==> config.mk <==
export PLATFORM = ihp-sg13g2
export DESIGN_NAME = rgb_to_yuv_encoder_flat
export DESIGN_NICKNAME = d
export VERILOG_FILES = /design/src/rtl/rgb_to_yuv_encoder_pkg.sv /design/src/rtl/rgb_to_yuv_encoder_if.sv /design/src/rtl/rgb_to_yuv_encoder_pixel.sv /design/src/rtl/rgb_to_yuv_encoder.sv /design/src/flat_wrapper.sv
export SDC_FILE = /design/constraint.sdc
export NUM_CORES = 2
export LEC_CHECK = 0
export BUFFER_PORTS_ARGS = -buffer_cell sg13g2_buf_2
export CORE_MARGIN = 35
export CORE_UTILIZATION = 60
export CTS_BUF_LIST = sg13g2_buf_8
export CTS_CLUSTER_DIAMETER = 80
export DETAILED_ROUTE_END_ITERATION = 10
export PLACE_DENSITY = 0.76
export RECOVER_POWER = 50
export SLEW_MARGIN = 15
export SYNTH_ARGS = -nofsm -noshare
export SYNTH_HDL_FRONTEND = slang
export SYNTH_SLANG_ARGS = --single-unit
==> constraint.sdc <==
create_clock -name Clock -period 11.84 [get_ports Clock]
set_input_delay 0.592 -clock Clock [delete_from_list [all_inputs] [get_ports Clock]]
set_output_delay 0.592 -clock Clock [all_outputs]
set_load 0.02 [all_outputs]
==> src/rtl/rgb_to_yuv_encoder_pkg.sv <==
// rgb_to_yuv_encoder_pkg: shared state enum, plane bases, CSC coefficients and helpers
package rgb_to_yuv_encoder_pkg;
  typedef enum logic [3:0] {
    S_IDLE, S_G0, S_G1, S_G2, S_G3, S_G4, S_G5, S_G6,
    S_G7, S_G8, S_G9, S_G10, S_G11, S_DONE
  } rgb_to_yuv_state_type;
  localparam logic [17:0] DEF_Y_BASE   = 18'd0;
  localparam logic [17:0] DEF_U_BASE   = 18'd38400;
  localparam logic [17:0] DEF_V_BASE   = 18'd57600;
  localparam logic [17:0] DEF_RGB_BASE = 18'd146944;
  localparam int DEF_PIXEL_COUNT = 76800;
  localparam int signed C_YR = 16843;
  localparam int signed C_YG = 33030;
  localparam int signed C_YB = 6423;
  localparam int signed C_UR = -9699;
  localparam int signed C_UG = -19071;
  localparam int signed C_UB = 28770;
  localparam int signed C_VR = 28770;
  localparam int signed C_VG = -24117;
  localparam int signed C_VB = -4653;
  // Saturate a signed intermediate to an 8-bit component
  function automatic logic [7:0] clip8(input logic signed [31:0] x);
    return x < 0 ? 8'd0 : x > 255 ? 8'd255 : x[7:0];
  endfunction
  // Rounded mean of two neighbouring chroma samples
  function automatic logic [7:0] avg8(input logic [7:0] a, input logic [7:0] b);
    logic [8:0] s;
    s = 9'(a) + 9'(b) + 9'd1;
    return s[8:1];
  endfunction
endpackage

==> src/rtl/rgb_to_yuv_encoder_if.sv <==
// rgb_to_yuv_encoder_if: start/done handshake plus the shared SRAM port
interface rgb_to_yuv_encoder_if;
  logic        Enable;
  logic        Done;
  logic [17:0] SRAM_address;
  logic [15:0] SRAM_read_data;
  logic [15:0] SRAM_write_data;
  logic        SRAM_we_n;
  modport master (
    input  Enable, SRAM_read_data,
    output Done, SRAM_address, SRAM_write_data, SRAM_we_n
  );
  modport slave (
    output Enable, SRAM_read_data,
    input  Done, SRAM_address, SRAM_write_data, SRAM_we_n
  );
endinterface

==> src/rtl/rgb_to_yuv_encoder_pixel.sv <==
// rgb2yuv_pixel: registered one-cycle BT.601 studio-range RGB to YUV converter
module rgb2yuv_pixel
  import rgb_to_yuv_encoder_pkg::*;
(
  input  logic       Clock,
  input  logic       Resetn,
  input  logic [7:0] i_r,
  input  logic [7:0] i_g,
  input  logic [7:0] i_b,
  output logic [7:0] o_y,
  output logic [7:0] o_u,
  output logic [7:0] o_v
);
  logic signed [31:0] w_r, w_g, w_b;
  assign w_r = {24'd0, i_r};
  assign w_g = {24'd0, i_g};
  assign w_b = {24'd0, i_b};
  // Fixed-point matrix multiply, rounded, offset and clipped in one stage
  always_ff @(posedge Clock) begin
    if (!Resetn) begin
      o_y <= 8'd0;
      o_u <= 8'd0;
      o_v <= 8'd0;
    end else begin
      o_y <= clip8(((C_YR * w_r + C_YG * w_g + C_YB * w_b + 32768) >>> 16) + 16);
      o_u <= clip8(((C_UR * w_r + C_UG * w_g + C_UB * w_b + 32768) >>> 16) + 128);
      o_v <= clip8(((C_VR * w_r + C_VG * w_g + C_VB * w_b + 32768) >>> 16) + 128);
    end
  end
endmodule

==> src/rtl/rgb_to_yuv_encoder.sv <==
// rgb_to_yuv_encoder: reads packed RGB from SRAM, writes Y plane and 2:1 downsampled U/V planes
module rgb_to_yuv_encoder
  import rgb_to_yuv_encoder_pkg::*;
#(
  parameter logic [17:0] Y_BASE      = DEF_Y_BASE,
  parameter logic [17:0] U_BASE      = DEF_U_BASE,
  parameter logic [17:0] V_BASE      = DEF_V_BASE,
  parameter logic [17:0] RGB_BASE    = DEF_RGB_BASE,
  parameter int          PIXEL_COUNT = DEF_PIXEL_COUNT
)(
  input logic Clock,
  input logic Resetn,
  rgb_to_yuv_encoder_if.master bus
);
  localparam logic [17:0] G_LAST = 18'(PIXEL_COUNT / 4 - 1);
  rgb_to_yuv_state_type r_state;
  logic [17:0] r_g;
  logic [15:0] r_prev;
  logic [7:0]  r_y [4];
  logic [7:0]  r_u [4];
  logic [7:0]  r_v [4];
  logic        w_odd;
  logic [7:0]  w_r, w_gr, w_b, w_y, w_u, w_v;
  // Odd pixels of a pair straddle words {B0,R1},{G1,B1}; even ones {R0,G0},{B0,R1}
  assign w_odd = r_state == S_G4 || r_state == S_G7;
  assign w_r   = w_odd ? r_prev[7:0] : r_prev[15:8];
  assign w_gr  = w_odd ? bus.SRAM_read_data[15:8] : r_prev[7:0];
  assign w_b   = w_odd ? bus.SRAM_read_data[7:0] : bus.SRAM_read_data[15:8];
  rgb2yuv_pixel u_pixel (
    .Clock  (Clock),
    .Resetn (Resetn),
    .i_r    (w_r),
    .i_g    (w_gr),
    .i_b    (w_b),
    .o_y    (w_y),
    .o_u    (w_u),
    .o_v    (w_v)
  );
  // Group FSM: six reads, two drain cycles, four plane writes; outputs registered per state
  always_ff @(posedge Clock) begin
    if (!Resetn) begin
      r_state             <= S_IDLE;
      r_g                 <= 18'd0;
      bus.SRAM_address    <= 18'd0;
      bus.SRAM_write_data <= 16'd0;
      bus.SRAM_we_n       <= 1'b1;
      bus.Done            <= 1'b0;
    end else begin
      r_prev <= bus.SRAM_read_data;
      case (r_state)
        S_IDLE: if (bus.Enable) begin
          r_state          <= S_G0;
          bus.SRAM_address <= RGB_BASE + 18'd6 * r_g;
        end
        S_G0, S_G1, S_G2, S_G3: begin
          r_state          <= rgb_to_yuv_state_type'(r_state + 4'd1);
          bus.SRAM_address <= bus.SRAM_address + 18'd1;
        end
        S_G4: begin
          r_state          <= S_G5;
          bus.SRAM_address <= bus.SRAM_address + 18'd1;
          r_y[0] <= w_y;
          r_u[0] <= w_u;
          r_v[0] <= w_v;
        end
        S_G5: begin
          r_state <= S_G6;
          r_y[1]  <= w_y;
          r_u[1]  <= w_u;
          r_v[1]  <= w_v;
        end
        S_G6: r_state <= S_G7;
        S_G7: begin
          r_state             <= S_G8;
          r_y[2]              <= w_y;
          r_u[2]              <= w_u;
          r_v[2]              <= w_v;
          bus.SRAM_we_n       <= 1'b0;
          bus.SRAM_address    <= Y_BASE + {r_g[16:0], 1'b0};
          bus.SRAM_write_data <= {r_y[0], r_y[1]};
        end
        S_G8: begin
          r_state             <= S_G9;
          r_y[3]              <= w_y;
          r_u[3]              <= w_u;
          r_v[3]              <= w_v;
          bus.SRAM_address    <= Y_BASE + {r_g[16:0], 1'b1};
          bus.SRAM_write_data <= {r_y[2], w_y};
        end
        S_G9: begin
          r_state             <= S_G10;
          bus.SRAM_address    <= U_BASE + r_g;
          bus.SRAM_write_data <= {avg8(r_u[0], r_u[1]), avg8(r_u[2], r_u[3])};
        end
        S_G10: begin
          r_state             <= S_G11;
          bus.SRAM_address    <= V_BASE + r_g;
          bus.SRAM_write_data <= {avg8(r_v[0], r_v[1]), avg8(r_v[2], r_v[3])};
        end
        S_G11: begin
          bus.SRAM_we_n <= 1'b1;
          if (r_g == G_LAST) begin
            r_state  <= S_DONE;
            bus.Done <= 1'b1;
          end else begin
            r_state          <= S_G0;
            r_g              <= r_g + 18'd1;
            bus.SRAM_address <= RGB_BASE + 18'd6 * (r_g + 18'd1);
          end
        end
        S_DONE: begin
          r_state  <= S_IDLE;
          r_g      <= 18'd0;
          bus.Done <= 1'b0;
        end
        default: r_state <= S_IDLE;
      endcase
    end
  end
endmodule

==> src/flat_wrapper.sv <==
// flat-port wrapper written by rule: the top's interface ports become plain ports
module rgb_to_yuv_encoder_flat import rgb_to_yuv_encoder_pkg::*;
#(
  parameter logic [17:0] Y_BASE      = DEF_Y_BASE,
  parameter logic [17:0] U_BASE      = DEF_U_BASE,
  parameter logic [17:0] V_BASE      = DEF_V_BASE,
  parameter logic [17:0] RGB_BASE    = DEF_RGB_BASE,
  parameter int          PIXEL_COUNT = DEF_PIXEL_COUNT
)
  (Clock, Resetn, bus_Enable, bus_SRAM_read_data, bus_Done, bus_SRAM_address, bus_SRAM_write_data, bus_SRAM_we_n);
  rgb_to_yuv_encoder_if bus_i ();
  input logic Clock;
  input logic Resetn;
  input wire logic [$bits(bus_i.Enable)-1:0] bus_Enable;
  input wire logic [$bits(bus_i.SRAM_read_data)-1:0] bus_SRAM_read_data;
  output wire logic [$bits(bus_i.Done)-1:0] bus_Done;
  output wire logic [$bits(bus_i.SRAM_address)-1:0] bus_SRAM_address;
  output wire logic [$bits(bus_i.SRAM_write_data)-1:0] bus_SRAM_write_data;
  output wire logic [$bits(bus_i.SRAM_we_n)-1:0] bus_SRAM_we_n;
  assign bus_i.Enable = bus_Enable;
  assign bus_i.SRAM_read_data = bus_SRAM_read_data;
  assign bus_Done = bus_i.Done;
  assign bus_SRAM_address = bus_i.SRAM_address;
  assign bus_SRAM_write_data = bus_i.SRAM_write_data;
  assign bus_SRAM_we_n = bus_i.SRAM_we_n;
  rgb_to_yuv_encoder #(.Y_BASE(Y_BASE), .U_BASE(U_BASE), .V_BASE(V_BASE), .RGB_BASE(RGB_BASE), .PIXEL_COUNT(PIXEL_COUNT)) u_core (.Clock(Clock), .Resetn(Resetn), .bus(bus_i));
endmodule
==> ihp-sg13g2_excerpts/config.mk <==
# From ihp-sg13g2/config.mk (excerpt)
# A value set with ?= is a default, which the design's own settings replace.
export DONT_USE_CELLS += \
sg13g2_lgcp_1 \
sg13g2_sighold \
sg13g2_slgcp_1 \
sg13g2_dfrbp_2
export MIN_ROUTING_LAYER    ?= Metal2
export MAX_ROUTING_LAYER    ?= Metal5
==> ihp-sg13g2_excerpts/tech.lef <==
# From ihp-sg13g2/lef/sg13g2_tech.lef (excerpt)
LAYER Metal1
  TYPE ROUTING ;
  DIRECTION HORIZONTAL ;
  PITCH 0.42 ;
  WIDTH 0.16 ;
END Metal1
LAYER Metal2
  TYPE ROUTING ;
  DIRECTION VERTICAL ;
  PITCH 0.48 ;
  WIDTH 0.20 ;
END Metal2
LAYER Metal3
  TYPE ROUTING ;
  DIRECTION HORIZONTAL ;
  PITCH 0.42 ;
  WIDTH 0.20 ;
END Metal3
LAYER Metal4
  TYPE ROUTING ;
  DIRECTION VERTICAL ;
  PITCH 0.48 ;
  WIDTH 0.20 ;
END Metal4
LAYER Metal5
  TYPE ROUTING ;
  DIRECTION HORIZONTAL ;
  PITCH 0.42 ;
  WIDTH 0.20 ;
END Metal5
# From ihp-sg13g2/lef/sg13g2_stdcell.lef (excerpt)
SITE CoreSite
  CLASS CORE ;
  SIZE 0.48 BY 3.78 ;
END CoreSite
==> ihp-sg13g2_excerpts/setRC.tcl <==
# From ihp-sg13g2/setRC.tcl (excerpt)
# kohm/um and pF/um, for estimates until the routed wires are extracted.
set_layer_rc -layer Metal2 -resistance 2.53519E-03 -capacitance 1.69121E-04
set_layer_rc -layer Metal3 -resistance 1.54329E-03 -capacitance 1.82832E-04
set_layer_rc -layer Metal4 -resistance 6.31424E-04 -capacitance 1.66454E-04
set_layer_rc -layer Metal5 -resistance 6.84051E-04 -capacitance 8.57431E-05
set_wire_rc -signal -resistance 2.07259E-03 -capacitance 1.73072E-04
set_wire_rc -clock -resistance 2.48603E-03 -capacitance 1.44812E-04
==> ihp-sg13g2_excerpts/cells.lib <==
/* Parts of the Liberty data used for synthesis and timing (excerpt, values as in the source).
   Cells: for some kinds of gate, the type with the most total area after synthesis. It also covers
   part of the worst setup path after layout. Some of that path's arcs have their delay table, in
   full. Where several tables fit an arc's edges, the slowest sets its delay; tables that set no
   delay on this path are left out. The other tables are samples, cut to their first index points.
   Everything else is left out. */
/* ihp-sg13g2/lib/sg13g2_stdcell_typ_1p20V_25C.lib */
library (sg13g2_stdcell_typ_1p20V_25C) {
  delay_model : table_lookup;
  capacitive_load_unit (1,pf);
  leakage_power_unit : "1pW";
  time_unit : "1ns";
  voltage_unit : "1V";
  nom_temperature : 25;
  nom_voltage : 1.2;
  operating_conditions (sg13g2_stdcell_typ_1p20V_25C) {
    process : 1;
    temperature : 25;
    voltage : 1.2;
  }
  power_lut_template (POWER_7x7ds1) {
    variable_1 : input_transition_time;
    variable_2 : total_output_net_capacitance;
  }
  lu_table_template (TIMING_DELAY_7x7ds1) {
    variable_1 : input_net_transition;
    variable_2 : total_output_net_capacitance;
  }
  power_lut_template (passive_POWER_7x1ds1) {
    variable_1 : input_transition_time;
  }
  cell (sg13g2_a221oi_1) {
    area : 14.5152;
    pin (Y) {
      direction : "output";
      function : "!((A1*A2)+(B1*B2)+C1)";
      timing () {
        related_pin : "A2";
        timing_sense : negative_unate;
        timing_type : combinational;
        when : "(A1 * B1 * !B2 * !C1)";
        cell_rise (TIMING_DELAY_7x7ds1) {
          index_1 ("0.0186, 0.0966, 0.174, 0.3294, 0.6408, 1.263, 2.5074");
          index_2 ("0.001, 0.0234, 0.039, 0.0648, 0.108, 0.18, 0.3");
          values ( \
            "0.118621, 0.318279, 0.455509, 0.682144, 1.06126, 1.69295, 2.74547", \
            "0.148888, 0.349803, 0.48724, 0.714417, 1.09371, 1.72585, 2.77782", \
            "0.16945, 0.373222, 0.510878, 0.738071, 1.11769, 1.74922, 2.80309", \
            "0.200227, 0.415539, 0.554807, 0.782205, 1.16219, 1.79458, 2.84683", \
            "0.241427, 0.486626, 0.633852, 0.867223, 1.24912, 1.88153, 2.93511", \
            "0.2868, 0.592015, 0.759565, 1.01333, 1.41199, 2.05194, 3.10514", \
            "0.339234, 0.742133, 0.949066, 1.24206, 1.68704, 2.36914, 3.44898" \
          );
        }
      }
    }
    pin (A1) {
      direction : "input";
      capacitance : 0.00296655;
    }
    pin (A2) {
      direction : "input";
      capacitance : 0.00300247;
    }
    pin (B1) {
      direction : "input";
      capacitance : 0.00292453;
    }
    pin (B2) {
      direction : "input";
      capacitance : 0.00302059;
    }
    pin (C1) {
      direction : "input";
      capacitance : 0.0028559;
    }
  }
  cell (sg13g2_buf_1) {
    area : 7.2576;
    pin (X) {
      direction : "output";
      function : "A";
      timing () {
        related_pin : "A";
        timing_sense : positive_unate;
        timing_type : combinational;
        cell_fall (TIMING_DELAY_7x7ds1) {
          index_1 ("0.0186, 0.0966, 0.174, 0.3294, 0.6408, 1.263, 2.5074");
          index_2 ("0.001, 0.0234, 0.039, 0.0648, 0.108, 0.18, 0.3");
          values ( \
            "0.0526983, 0.107891, 0.142774, 0.200168, 0.296146, 0.455843, 0.722237", \
            "0.0854813, 0.142136, 0.177085, 0.234525, 0.330515, 0.491617, 0.756459", \
            "0.105421, 0.163464, 0.198522, 0.256115, 0.352066, 0.511884, 0.778005", \
            "0.132725, 0.194589, 0.229552, 0.287209, 0.383192, 0.54323, 0.809102", \
            "0.16867, 0.237272, 0.27227, 0.32979, 0.425438, 0.585066, 0.851331", \
            "0.212305, 0.292907, 0.329177, 0.387075, 0.482603, 0.641712, 0.908017", \
            "0.262584, 0.362418, 0.402889, 0.463657, 0.559591, 0.719389, 0.985341" \
          );
        }
      }
    }
    pin (A) {
      direction : "input";
      capacitance : 0.00226339;
    }
  }
  cell (sg13g2_dfrbpq_1) {
    area : 48.9888;
    cell_leakage_power : 510.516;
    pin (Q) {
      direction : "output";
      function : "IQ";
    }
    pin (CLK) {
      direction : "input";
      capacitance : 0.00276968;
      internal_power () {
        rise_power (passive_POWER_7x1ds1) {
          index_1 ("0.0186, 0.0966, 0.174");
          values ( \
            "0.0110468, 0.0106605, 0.0106869" \
          );
        }
      }
    }
    pin (D) {
      direction : "input";
      capacitance : 0.00141962;
    }
    pin (RESET_B) {
      direction : "input";
      capacitance : 0.00508666;
    }
    ff (IQ,IQN) {
      clear : "RESET_B'";
      clocked_on : "CLK";
      next_state : "D";
    }
  }
  cell (sg13g2_nor2_1) {
    area : 7.2576;
    cell_leakage_power : 82.9235;
    pin (Y) {
      direction : "output";
      function : "!(A+B)";
      timing () {
        related_pin : "B";
        timing_sense : negative_unate;
        timing_type : combinational;
        cell_fall (TIMING_DELAY_7x7ds1) {
          index_1 ("0.0186, 0.0966, 0.174, 0.3294, 0.6408, 1.263, 2.5074");
          index_2 ("0.001, 0.0234, 0.039, 0.0648, 0.108, 0.18, 0.3");
          values ( \
            "0.0219387, 0.0737406, 0.108211, 0.165142, 0.260506, 0.419373, 0.68405", \
            "0.0431965, 0.119781, 0.157191, 0.215366, 0.310773, 0.469518, 0.734276", \
            "0.0545436, 0.154157, 0.198188, 0.261703, 0.359724, 0.518755, 0.783124", \
            "0.0688692, 0.205559, 0.262306, 0.339533, 0.449556, 0.615191, 0.880689", \
            "0.0873237, 0.280785, 0.358076, 0.459941, 0.597672, 0.790102, 1.0737", \
            "0.10902, 0.384406, 0.495475, 0.63532, 0.822689, 1.06863, 1.40788", \
            "0.131103, 0.515321, 0.67762, 0.882984, 1.14255, 1.48329, 1.92656" \
          );
        }
      }
    }
    pin (A) {
      direction : "input";
      capacitance : 0.00304068;
    }
    pin (B) {
      direction : "input";
      capacitance : 0.00291906;
    }
  }
  cell (sg13g2_o21ai_1) {
    area : 9.072;
    cell_leakage_power : 126.64;
    pin (Y) {
      direction : "output";
      function : "!((A1+A2)*B1)";
    }
    pin (A1) {
      direction : "input";
      capacitance : 0.00337155;
    }
    pin (A2) {
      direction : "input";
      capacitance : 0.0033406;
    }
    pin (B1) {
      direction : "input";
      capacitance : 0.00320963;
    }
  }
  cell (sg13g2_xnor2_1) {
    area : 14.5152;
    cell_leakage_power : 194.767;
    pin (Y) {
      direction : "output";
      function : "!(A^B)";
      internal_power () {
        related_pin : "B";
        rise_power (POWER_7x7ds1) {
          index_1 ("0.0186, 0.0966, 0.174");
          index_2 ("0.001, 0.0234");
          values ( \
            "0.00795466, 0.0079216", \
            "0.00761747, 0.00777512", \
            "0.00762305, 0.00778906" \
          );
        }
      }
    }
    pin (A) {
      direction : "input";
      capacitance : 0.00562179;
    }
    pin (B) {
      direction : "input";
      capacitance : 0.00508831;
    }
  }
}
-- Word-level counts from Yosys, hierarchy flattened
Memories as Yosys holds them, arrays and structs flattened.
Cells that the tools add are included.
- bits in writable memories: 96
- word-level logic and storage cells: 155
- memories: 3
- bits in registers: 98
- memories (memory ; depth ; width ; read ports ; clocked after memory_dff ; wr ports ; RTL line ; text):
    u_core.r_u ; 4 ; 8 ; 4 ; 0 ; 1 ; rgb_to_yuv_encoder.sv:20 ; logic [7:0] r_u [4];
    u_core.r_v ; 4 ; 8 ; 4 ; 0 ; 1 ; rgb_to_yuv_encoder.sv:21 ; logic [7:0] r_v [4];
    u_core.r_y ; 4 ; 8 ; 3 ; 0 ; 1 ; rgb_to_yuv_encoder.sv:19 ; logic [7:0] r_y [4];
- reductions and logical operators: 23
- order comparisons: 6
- equality and inequality tests: 17
- bitwise gates (word level): 1
- muxes and demuxes: 57
- multipliers: 11
- add/subtract/negate cells: 27
- operators by type and width (cell ; number):
    $pmux W18 S7 ; 1
    $mux W8 ; 15
    $reduce_or A8 Y1 ; 9
    $pmux W16 S4 ; 1
    $add A27 B17 Y28 const B ; 2
    $mux W18 ; 3
    $add A24 B25 Y26 ; 2
    $mul A16 B9 Y25 const A ; 2
    $mul A15 B8 Y23 const A ; 2
    $mul A14 B8 Y22 const A ; 2
    $pmux W4 S10 ; 1
    $add A16 B18 Y18 const A ; 2
    $add A18 B1 Y18 const B ; 2
    $add A18 B18 Y18 const A ; 2
    $add A8 B8 Y9 ; 4
    $add A9 B1 Y9 const B ; 4
    $mul A2 B18 Y17 const A ; 2
    $pmux W18 S2 ; 1
    $add A26 B16 Y27 const B ; 1
    $add A26 B23 Y27 ; 1
    $add A26 B24 Y27 ; 1
    $add A12 B9 Y13 const B ; 2
    $add A25 B21 Y26 ; 1
    $gt A13 B9 Y1 const B ; 2
    31 further kinds ; 77

-- Longest topological paths before layout
- depth in word-level cells: 10
- depth in mapped cells: 42
- gate-level depth less buffers: 28

-- By module
A second synthesis with hierarchy kept.
- cell total of the unflattened synthesis: 6045
- area, all modules: 68374.8 µm²
- by module, submodules not included (module ; area each (µm²) ; seq. area each (µm²) ; cells an instance ; instances):
    rgb2yuv_pixel ; 47619.5 ; 1175.7 ; 4672 ; 1
    rgb_to_yuv_encoder ; 20755.3 ; 7936.2 ; 1373 ; 1

-- Least setup slack after synthesis
No wires, ideal clock.
- path kind: input -> register
- from: input bus_SRAM_read_data[11]
- to: register u_core.u_pixel.o_y[6]
- library setup time: 0.124 ns
- slack: 7.478 ns
- stages on the path: 36
- required time: 11.716 ns
- arrival time: 4.239 ns
- path buffers: 9
- path through: buf_2 > nor4_1 > o21ai_1 > and2_1 > buf_2 > a22oi_1 > buf_2 > buf_8 > nand3_1 > a21o_1 > o21ai_1 > nand4_1 > buf_2 > a221oi_1 > nand2_2 > xnor2_1 > or3_1 > buf_4 > and2_1 > buf_4 > o21ai_1 > o21ai_1 > mux2_1 > a221oi_1 > xnor2_1 > nor2_1 > nor3_2 > nand3b_1 > buf_2 > a22oi_1 > buf_4 > xnor2_1 > mux2_1 > o21ai_1 > xnor2_1 > nor2_1
- longest elaborated chain between the ends: 8
- elaborated cells between the ends (all ways): 12
- RTL lines (element ; RTL line ; text):
    start, declared ; flat_wrapper.sv:15 ; input wire logic [$bits(bus_i.SRAM_read_data)-1:0] bus_SRAM_read_data;
    $mux W8 ; rgb_to_yuv_encoder.sv:27 ; assign w_gr = w_odd ? bus.SRAM_read_data[15:8] : r_prev[7:0];
    $mul A15 B8 Y23 ; rgb_to_yuv_encoder_pixel.sv:25 ; o_y <= clip8(((C_YR * w_r + C_YG * w_g + C_YB * w_b + 32768) >>> 16) + 16);
    $add A23 B24 Y25 ; rgb_to_yuv_encoder_pixel.sv:25 ;
    $add A25 B21 Y26 * ; rgb_to_yuv_encoder_pixel.sv:25 ;
    $add A26 B16 Y27 * ; rgb_to_yuv_encoder_pixel.sv:25 ;
    $add A11 B5 Y12 * ; rgb_to_yuv_encoder_pixel.sv:25 ;
    $gt A12 B8 Y1 or $lt A12 B1 Y1 (tied branches) ; rgb_to_yuv_encoder_pkg.sv:23 ; return x < 0 ? 8'd0 : x > 255 ? 8'd255 : x[7:0];
    $mux W8 or $reduce_or A2 Y1 (tied branches) ; - ;
    end signal, assigned ; rgb_to_yuv_encoder_pixel.sv:25 ;
    end, declared ; rgb_to_yuv_encoder_pixel.sv:10 ; output logic [7:0] o_y,
Every way passes the cells marked *; elsewhere a longest branch is shown, timed or not.
A chain may end at the register's enable or synchronous reset.

-- Worst setup path after layout
- from: register u_core.r_state[1]
- to: register u_core.u_pixel.o_v[6]
- longest elaborated chain between the ends: 10
- elaborated cells between the ends (all ways): 17
- RTL lines (element ; RTL line ; text):
    start, declared ; rgb_to_yuv_encoder.sv:16 ; rgb_to_yuv_state_type r_state;
    start signal, assigned ; rgb_to_yuv_encoder.sv:56 ; r_state <= rgb_to_yuv_state_type'(r_state + 4'd1);
    $eq A4 B3 Y1 or $eq A4 B4 Y1 (tied branches) ; rgb_to_yuv_encoder.sv:25 ; assign w_odd = r_state == S_G4 || r_state == S_G7;
    $logic_or A1 B1 Y1 * ; rgb_to_yuv_encoder.sv:25 ;
    $mux W8 (on tied branches) ; rgb_to_yuv_encoder.sv:27, rgb_to_yuv_encoder.sv:26 ;
    $mul A16 B9 Y25 or $mul A14 B8 Y22 (tied branches) ; rgb_to_yuv_encoder_pixel.sv:27 ; o_v <= clip8(((C_VR * w_r + C_VG * w_g + C_VB * w_b + 32768) >>> 16) + 128);
    $add A24 B25 Y26 ; rgb_to_yuv_encoder_pixel.sv:27 ;
    $add A26 B23 Y27 * ; rgb_to_yuv_encoder_pixel.sv:27 ;
    $add A27 B17 Y28 * ; rgb_to_yuv_encoder_pixel.sv:27 ;
    $add A12 B9 Y13 * ; rgb_to_yuv_encoder_pixel.sv:27 ;
    $gt A13 B9 Y1 or $lt A13 B1 Y1 (tied branches) ; rgb_to_yuv_encoder_pkg.sv:23 ;
    $mux W8 or $reduce_or A2 Y1 (tied branches) ; - ;
    end signal, assigned ; rgb_to_yuv_encoder_pixel.sv:27 ;
    end, declared ; rgb_to_yuv_encoder_pixel.sv:12 ; output logic [7:0] o_v
Marked as above.

-- Use of the excerpt's cells after synthesis
- cells by type (library cell ; number ; area of all instances (µm²)):
    xnor2_1 ; 699 ; 10146.1
    dfrbpq_1 ; 186 ; 9111.9
    o21ai_1 ; 759 ; 6885.6
    nor2_1 ; 662 ; 4804.5
    buf_1 ; 561 ; 4071.5
    a221oi_1 ; 144 ; 2090.2
    other types (33) ; 3362 ; 34129.8
    total ; 6373 ; 71239.7

-- Slew, load and delay along the final worst setup path
Loads are pin plus wire capacitance. Wire resistance can move a delay away from a plain table lookup.
- path kind: register -> register
- launch clock arrival: 0.3198 ns
- arc by arc (library cell ; arc ; edge in and out ; wire delay to the input (ns) ; slew at the input (ns) ; load (pF) ; cell delay (ns) ; arrival at the output (ns)):
    dfrbpq_1 ; CLK -> Q ; rise -> rise ; 0.0000 ; 0.0276 ; 0.0177 ; 0.2092 ; 0.5290
    buf_1 ; A -> X ; rise -> rise ; 0.0001 ; 0.0795 ; 0.0371 ; 0.1797 ; 0.7087
    buf_1 ; A -> X ; rise -> rise ; 0.0008 ; 0.1566 ; 0.0318 ; 0.1888 ; 0.8982
    or2_2 ; A -> X ; rise -> rise ; 0.0004 ; 0.1357 ; 0.0171 ; 0.1483 ; 1.0469
    buf_1 ; A -> X ; rise -> rise ; 0.0002 ; 0.0509 ; 0.0372 ; 0.1676 ; 1.2147
    buf_1 ; A -> X ; rise -> rise ; 0.0010 ; 0.1571 ; 0.0316 ; 0.1887 ; 1.4044
    buf_1 ; A -> X ; rise -> rise ; 0.0005 ; 0.1352 ; 0.0385 ; 0.2018 ; 1.6067
    buf_1 ; A -> X ; rise -> rise ; 0.0007 ; 0.1625 ; 0.0413 ; 0.2172 ; 1.8246
    a22oi_1 ; A2 -> Y ; rise -> fall ; 0.0006 ; 0.1736 ; 0.0304 ; 0.2429 ; 2.0680
    buf_1 ; A -> X ; fall -> fall ; 0.0006 ; 0.2010 ; 0.0360 ; 0.1965 ; 2.2651
    nand2_1 ; B -> Y ; fall -> rise ; 0.0010 ; 0.1181 ; 0.0098 ; 0.0902 ; 2.3564
    buf_1 ; A -> X ; rise -> rise ; 0.0000 ; 0.0678 ; 0.0484 ; 0.2057 ; 2.5621
    [... 13 more ...] ; - ; - ; - ; - ; - ; - ; -
    o21ai_1 ; A1 -> Y ; fall -> rise ; 0.0001 ; 0.0832 ; 0.0087 ; 0.1453 ; 5.4723
    nand2_1 ; A -> Y ; rise -> fall ; 0.0001 ; 0.1206 ; 0.0170 ; 0.1421 ; 5.6144
    o21ai_1 ; B1 -> Y ; fall -> rise ; 0.0003 ; 0.1214 ; 0.0054 ; 0.0748 ; 5.6896
    nand2_1 ; A -> Y ; rise -> fall ; 0.0000 ; 0.1152 ; 0.0056 ; 0.0805 ; 5.7701
    a221oi_1 ; A2 -> Y ; fall -> rise ; 0.0001 ; 0.0586 ; 0.0122 ; 0.2344 ; 6.0046
    a22oi_1 ; B1 -> Y ; rise -> fall ; 0.0001 ; 0.2229 ; 0.0370 ; 0.2783 ; 6.2830
    nand4_1 ; B -> Y ; fall -> rise ; 0.0007 ; 0.2416 ; 0.0035 ; 0.0973 ; 6.3809
    nand2_1 ; A -> Y ; rise -> fall ; 0.0000 ; 0.0742 ; 0.0038 ; 0.0599 ; 6.4409
    or4_1 ; A -> X ; fall -> fall ; 0.0000 ; 0.0431 ; 0.0040 ; 0.2061 ; 6.6470
    a22oi_1 ; B1 -> Y ; fall -> rise ; 0.0000 ; 0.0444 ; 0.0072 ; 0.1040 ; 6.7511
    xor2_1 ; B -> X ; rise -> rise ; 0.0001 ; 0.0994 ; 0.0040 ; 0.1244 ; 6.8756
    nor2_1 ; B -> Y ; rise -> fall ; 0.0000 ; 0.0686 ; 0.0020 ; 0.0387 ; 6.9143
- arrival time: 6.9144 ns
- required time: 12.0533 ns
- slack: 5.1389 ns

==> flow_summary.yaml <==
clock_tree:
  cts_resized: 0
  cts_sinks: 186
  worstSkewPairLatency_ns: 0.33
  cts.clk_slew.worst_paths_ns: 0.04
  cts_root_buf: "buf_8"
  cts_hold_buf: 0
  cts_max_level: 5
  cts_tree: "done"
  ctsLongestPathBuffers: 3
  cts-buffers-inserted: 49
  post-cts-setup-buffers: 0
timing:
  setup_tns_ns: 0
  finalSetupViolCount: 0
  fmax_ghz: 0.149
  worstMarginPinSlew_ns: 1.20
  finalMaxSlewViolations: 0
  setup_ws_ns: 5.14
  relSlewSlack: 0.521
  rsz0062_at_grt: "no"
  hold_violations: 0
  period_minus_slack_ns: 6.70
  drv_fanout: 1
  skew_ns: 0.0184
  fin_crit_sh: 0.566
finish:
  fin_area_um2: 69600
  syn_to_final_growth_pct: -2.27
  final_nets: 6294
  layout-drive-gt1-share: 0.0169
  diodes: 0
  stdcell_count: 6279
floorplanning:
  dieArea_um2: 172000
  core-area_um2: 117000
  start_util: 0.609
  fp.dieH_um: 415
  io_pins: 55
  tap_cells: 0
  die_w_um: 415
  num_rows: 90
min_path:
  holdCritStartpoint: "u_core.bus.SRAM_write_data[7]"
  hold_path_depth: 2
  hp-class: "flop to flop"
  hold_end: "u_core.bus.SRAM_write_data[7]"
routing:
  drtPass1Iterations: 6
  drt_iter0_drc: 5837
  drcViolationCount: 0
  dr_total_vias: 46800
  wirelength_mm: 206
  wl_per_cell_um: 32.7
  via_per_inst: 7.46
  ant_nets: 0
global_route:
  grt_pass1_wl_mm: 301
  grt_max_degree: 17
  first_global_vias: 41300
  grt_usage: 0.148
  gr-total-overflow: 0
  antenna_found_initial: 0
worst_setup_path:
  crit_arrival_ns: 6.91
  r2r-end: "u_core.u_pixel.o_v[6]"
  critPathSlowestCell: "a221oi_1"
  reg2reg_depth: 36
  path_class: "flop to flop"
  rrSetupSlack_ns: 5.14
  required_ns: 12.05
  cp-end-kind: "flop"
  cp-start-kind: "flop"
  timing.rr.start: "u_core.r_state[1]"
  path_max_fanout: 8
  crit_top_cell: "buf_1"
  crit_path_max_incr_delay_ns: 0.53
synthesis:
  syn_area_per_cell_um2: 11.2
  yosys_warnings: 1
  synth-seq-cells: 186
  synthesis.area_um2: 71200
  ys_seq_area_frac: 0.128
  syn_inst: 6373
  ys_types: 39
pwr:
  p_per_area_nw_per_um2: 94.9
  vdd_drop_max_uv: 6770
  power_leakage_nw: 3190
place:
  gp_congestion: 0.713
  dp_cells: 6224
  post-dp-hpwl_mm: 171
  place_ws_ns: 5.44
  port_buffers: 54
  placed_area_um2: 68500
run:
  maxCapViolCount: 0
status:
  violations: "fanout limit"
  status: "complete, but fails checks"
==> layer usage <==
layer	vias up	track usage	routed length, um	part of all wire
Metal4	575	0.0286	31700	0.15
Metal1	21400	-	-	-
Metal5	-	0.0109	7270	0.035
Metal3	4091	0.231	86000	0.42
Metal2	20800	0.333	80700	0.39
==> cells in the final DEF, fill, tap and decap left out, types with 171 or more instances in the layout <==
cell,n
o21ai_1,759
xnor2_1,699
nor2_1,662
nand2_1,641
buf_1,531
a21oi_1,491
a22oi_1,263
dfrbpq_1,186
tiehi,186
nor3_1,176
inv_1,171
==> how the worst max path moves through the flow <==
stage | startpoint | to | depth (start not counted)
floorplan | bus_SRAM_read_data[11] | u_core.u_pixel.o_y[6] | 36
global placement | u_core.r_state[1] | u_core.u_pixel.o_v[6] | 36
detailed placement | u_core.r_state[3] | u_core.u_pixel.o_v[5] | 33
CTS | u_core.r_state[1] | u_core.u_pixel.o_v[6] | 36
global route | u_core.r_state[1] | u_core.u_pixel.o_v[6] | 36
finish | u_core.r_state[1] | u_core.u_pixel.o_v[6] | 36
==> critical path: cells and delay by family, from the launching register on <==
family,cells,cell delay (ns)
compound gates,10,1.96
flops,1,0.21
xor+xnor,5,0.99
buf+inv,11,2.21
simple gates,10,1.21
==> cell type report <==
type / count / area, um2
multi-input cells: 5137 / 53100
tie cells: 186 / 1350
fillers: 6896 / 47500
inverters: 167 / 913
clock buffers: 49 / 1160
flip-flops and latches: 186 / 9110
clock inverters: 6 / 32.7
repair buffers: 548 / 4010
==> synth_stat cells (all sizes together) <==
library cell / n / share of area
nand2b: 120 / 0.015
or3: 20 / 0.0036
or4: 6 / 0.0012
a21o: 142 / 0.025
or2: 75 / 0.0096
buf: 882 / 0.11
mux2: 135 / 0.034
xnor2: 699 / 0.14
a221oi: 144 / 0.029
nor2: 672 / 0.069
mux4: 16 / 0.0086
nor4: 53 / 0.0087
nand2: 646 / 0.066
nand3b: 22 / 0.0039
and4: 27 / 0.0055
nor2b: 98 / 0.012
xor2: 126 / 0.026
inv: 167 / 0.013
a21oi: 507 / 0.066
a22oi: 263 / 0.040
nor3: 178 / 0.023
nand3: 168 / 0.021
and2: 143 / 0.018
and3: 27 / 0.0048
tiehi: 1 / 0.00010
o21ai: 759 / 0.097
dfrbpq: 186 / 0.13
nand4: 91 / 0.014
==> flip-flops by register name (all words and copies together) (netlist names), 4 cells and up <==
| signal | flops |
|---|---|
| u_core.r_u | 32 |
| u_core.r_v | 32 |
| u_core.r_y | 24 |
| u_core.bus.SRAM_address | 18 |
| u_core.r_g | 18 |
| u_core.bus.SRAM_write_data | 16 |
| u_core.r_prev | 16 |
| u_core.u_pixel.o_u | 8 |
| u_core.u_pixel.o_v | 8 |
| u_core.u_pixel.o_y | 8 |
| u_core.r_state | 4 |
==> cell families after synthesis <==
kind of cell,after synthesis,share of synthesized area
AOI/OAI and AO/OA,1815,0.257
xor gates and xnor gates,825,0.168
other,1,0.000102
buffers and inverters,1049,0.127
and+or+nand+nor,2346,0.276
DFF,186,0.128
muxes,151,0.0429
==> power breakdown <==
group	total, mW	internal [mW]	switching, mW
sequential	1.04	0.986	0.0527
combinational	5.08	1.98	3.09
clock	0.494	0.305	0.187
==> stage by stage <==
| stage | hold WS (ns) | power, mW | util |
|---|---|---|---|
| after floorplan | 0.283 | 5.19 | - |
| after global placement | 0.282 | 5.89 | 0.585 |
| after detailed placement | 0.291 | 6.03 | 0.585 |
| after CTS | 0.298 | 6.54 | 0.595 |
| after global routing | 0.308 | 7.14 | 0.595 |
| final | 0.291 | 6.61 | 0.595 |
Power figures use the tool's default switching activity.
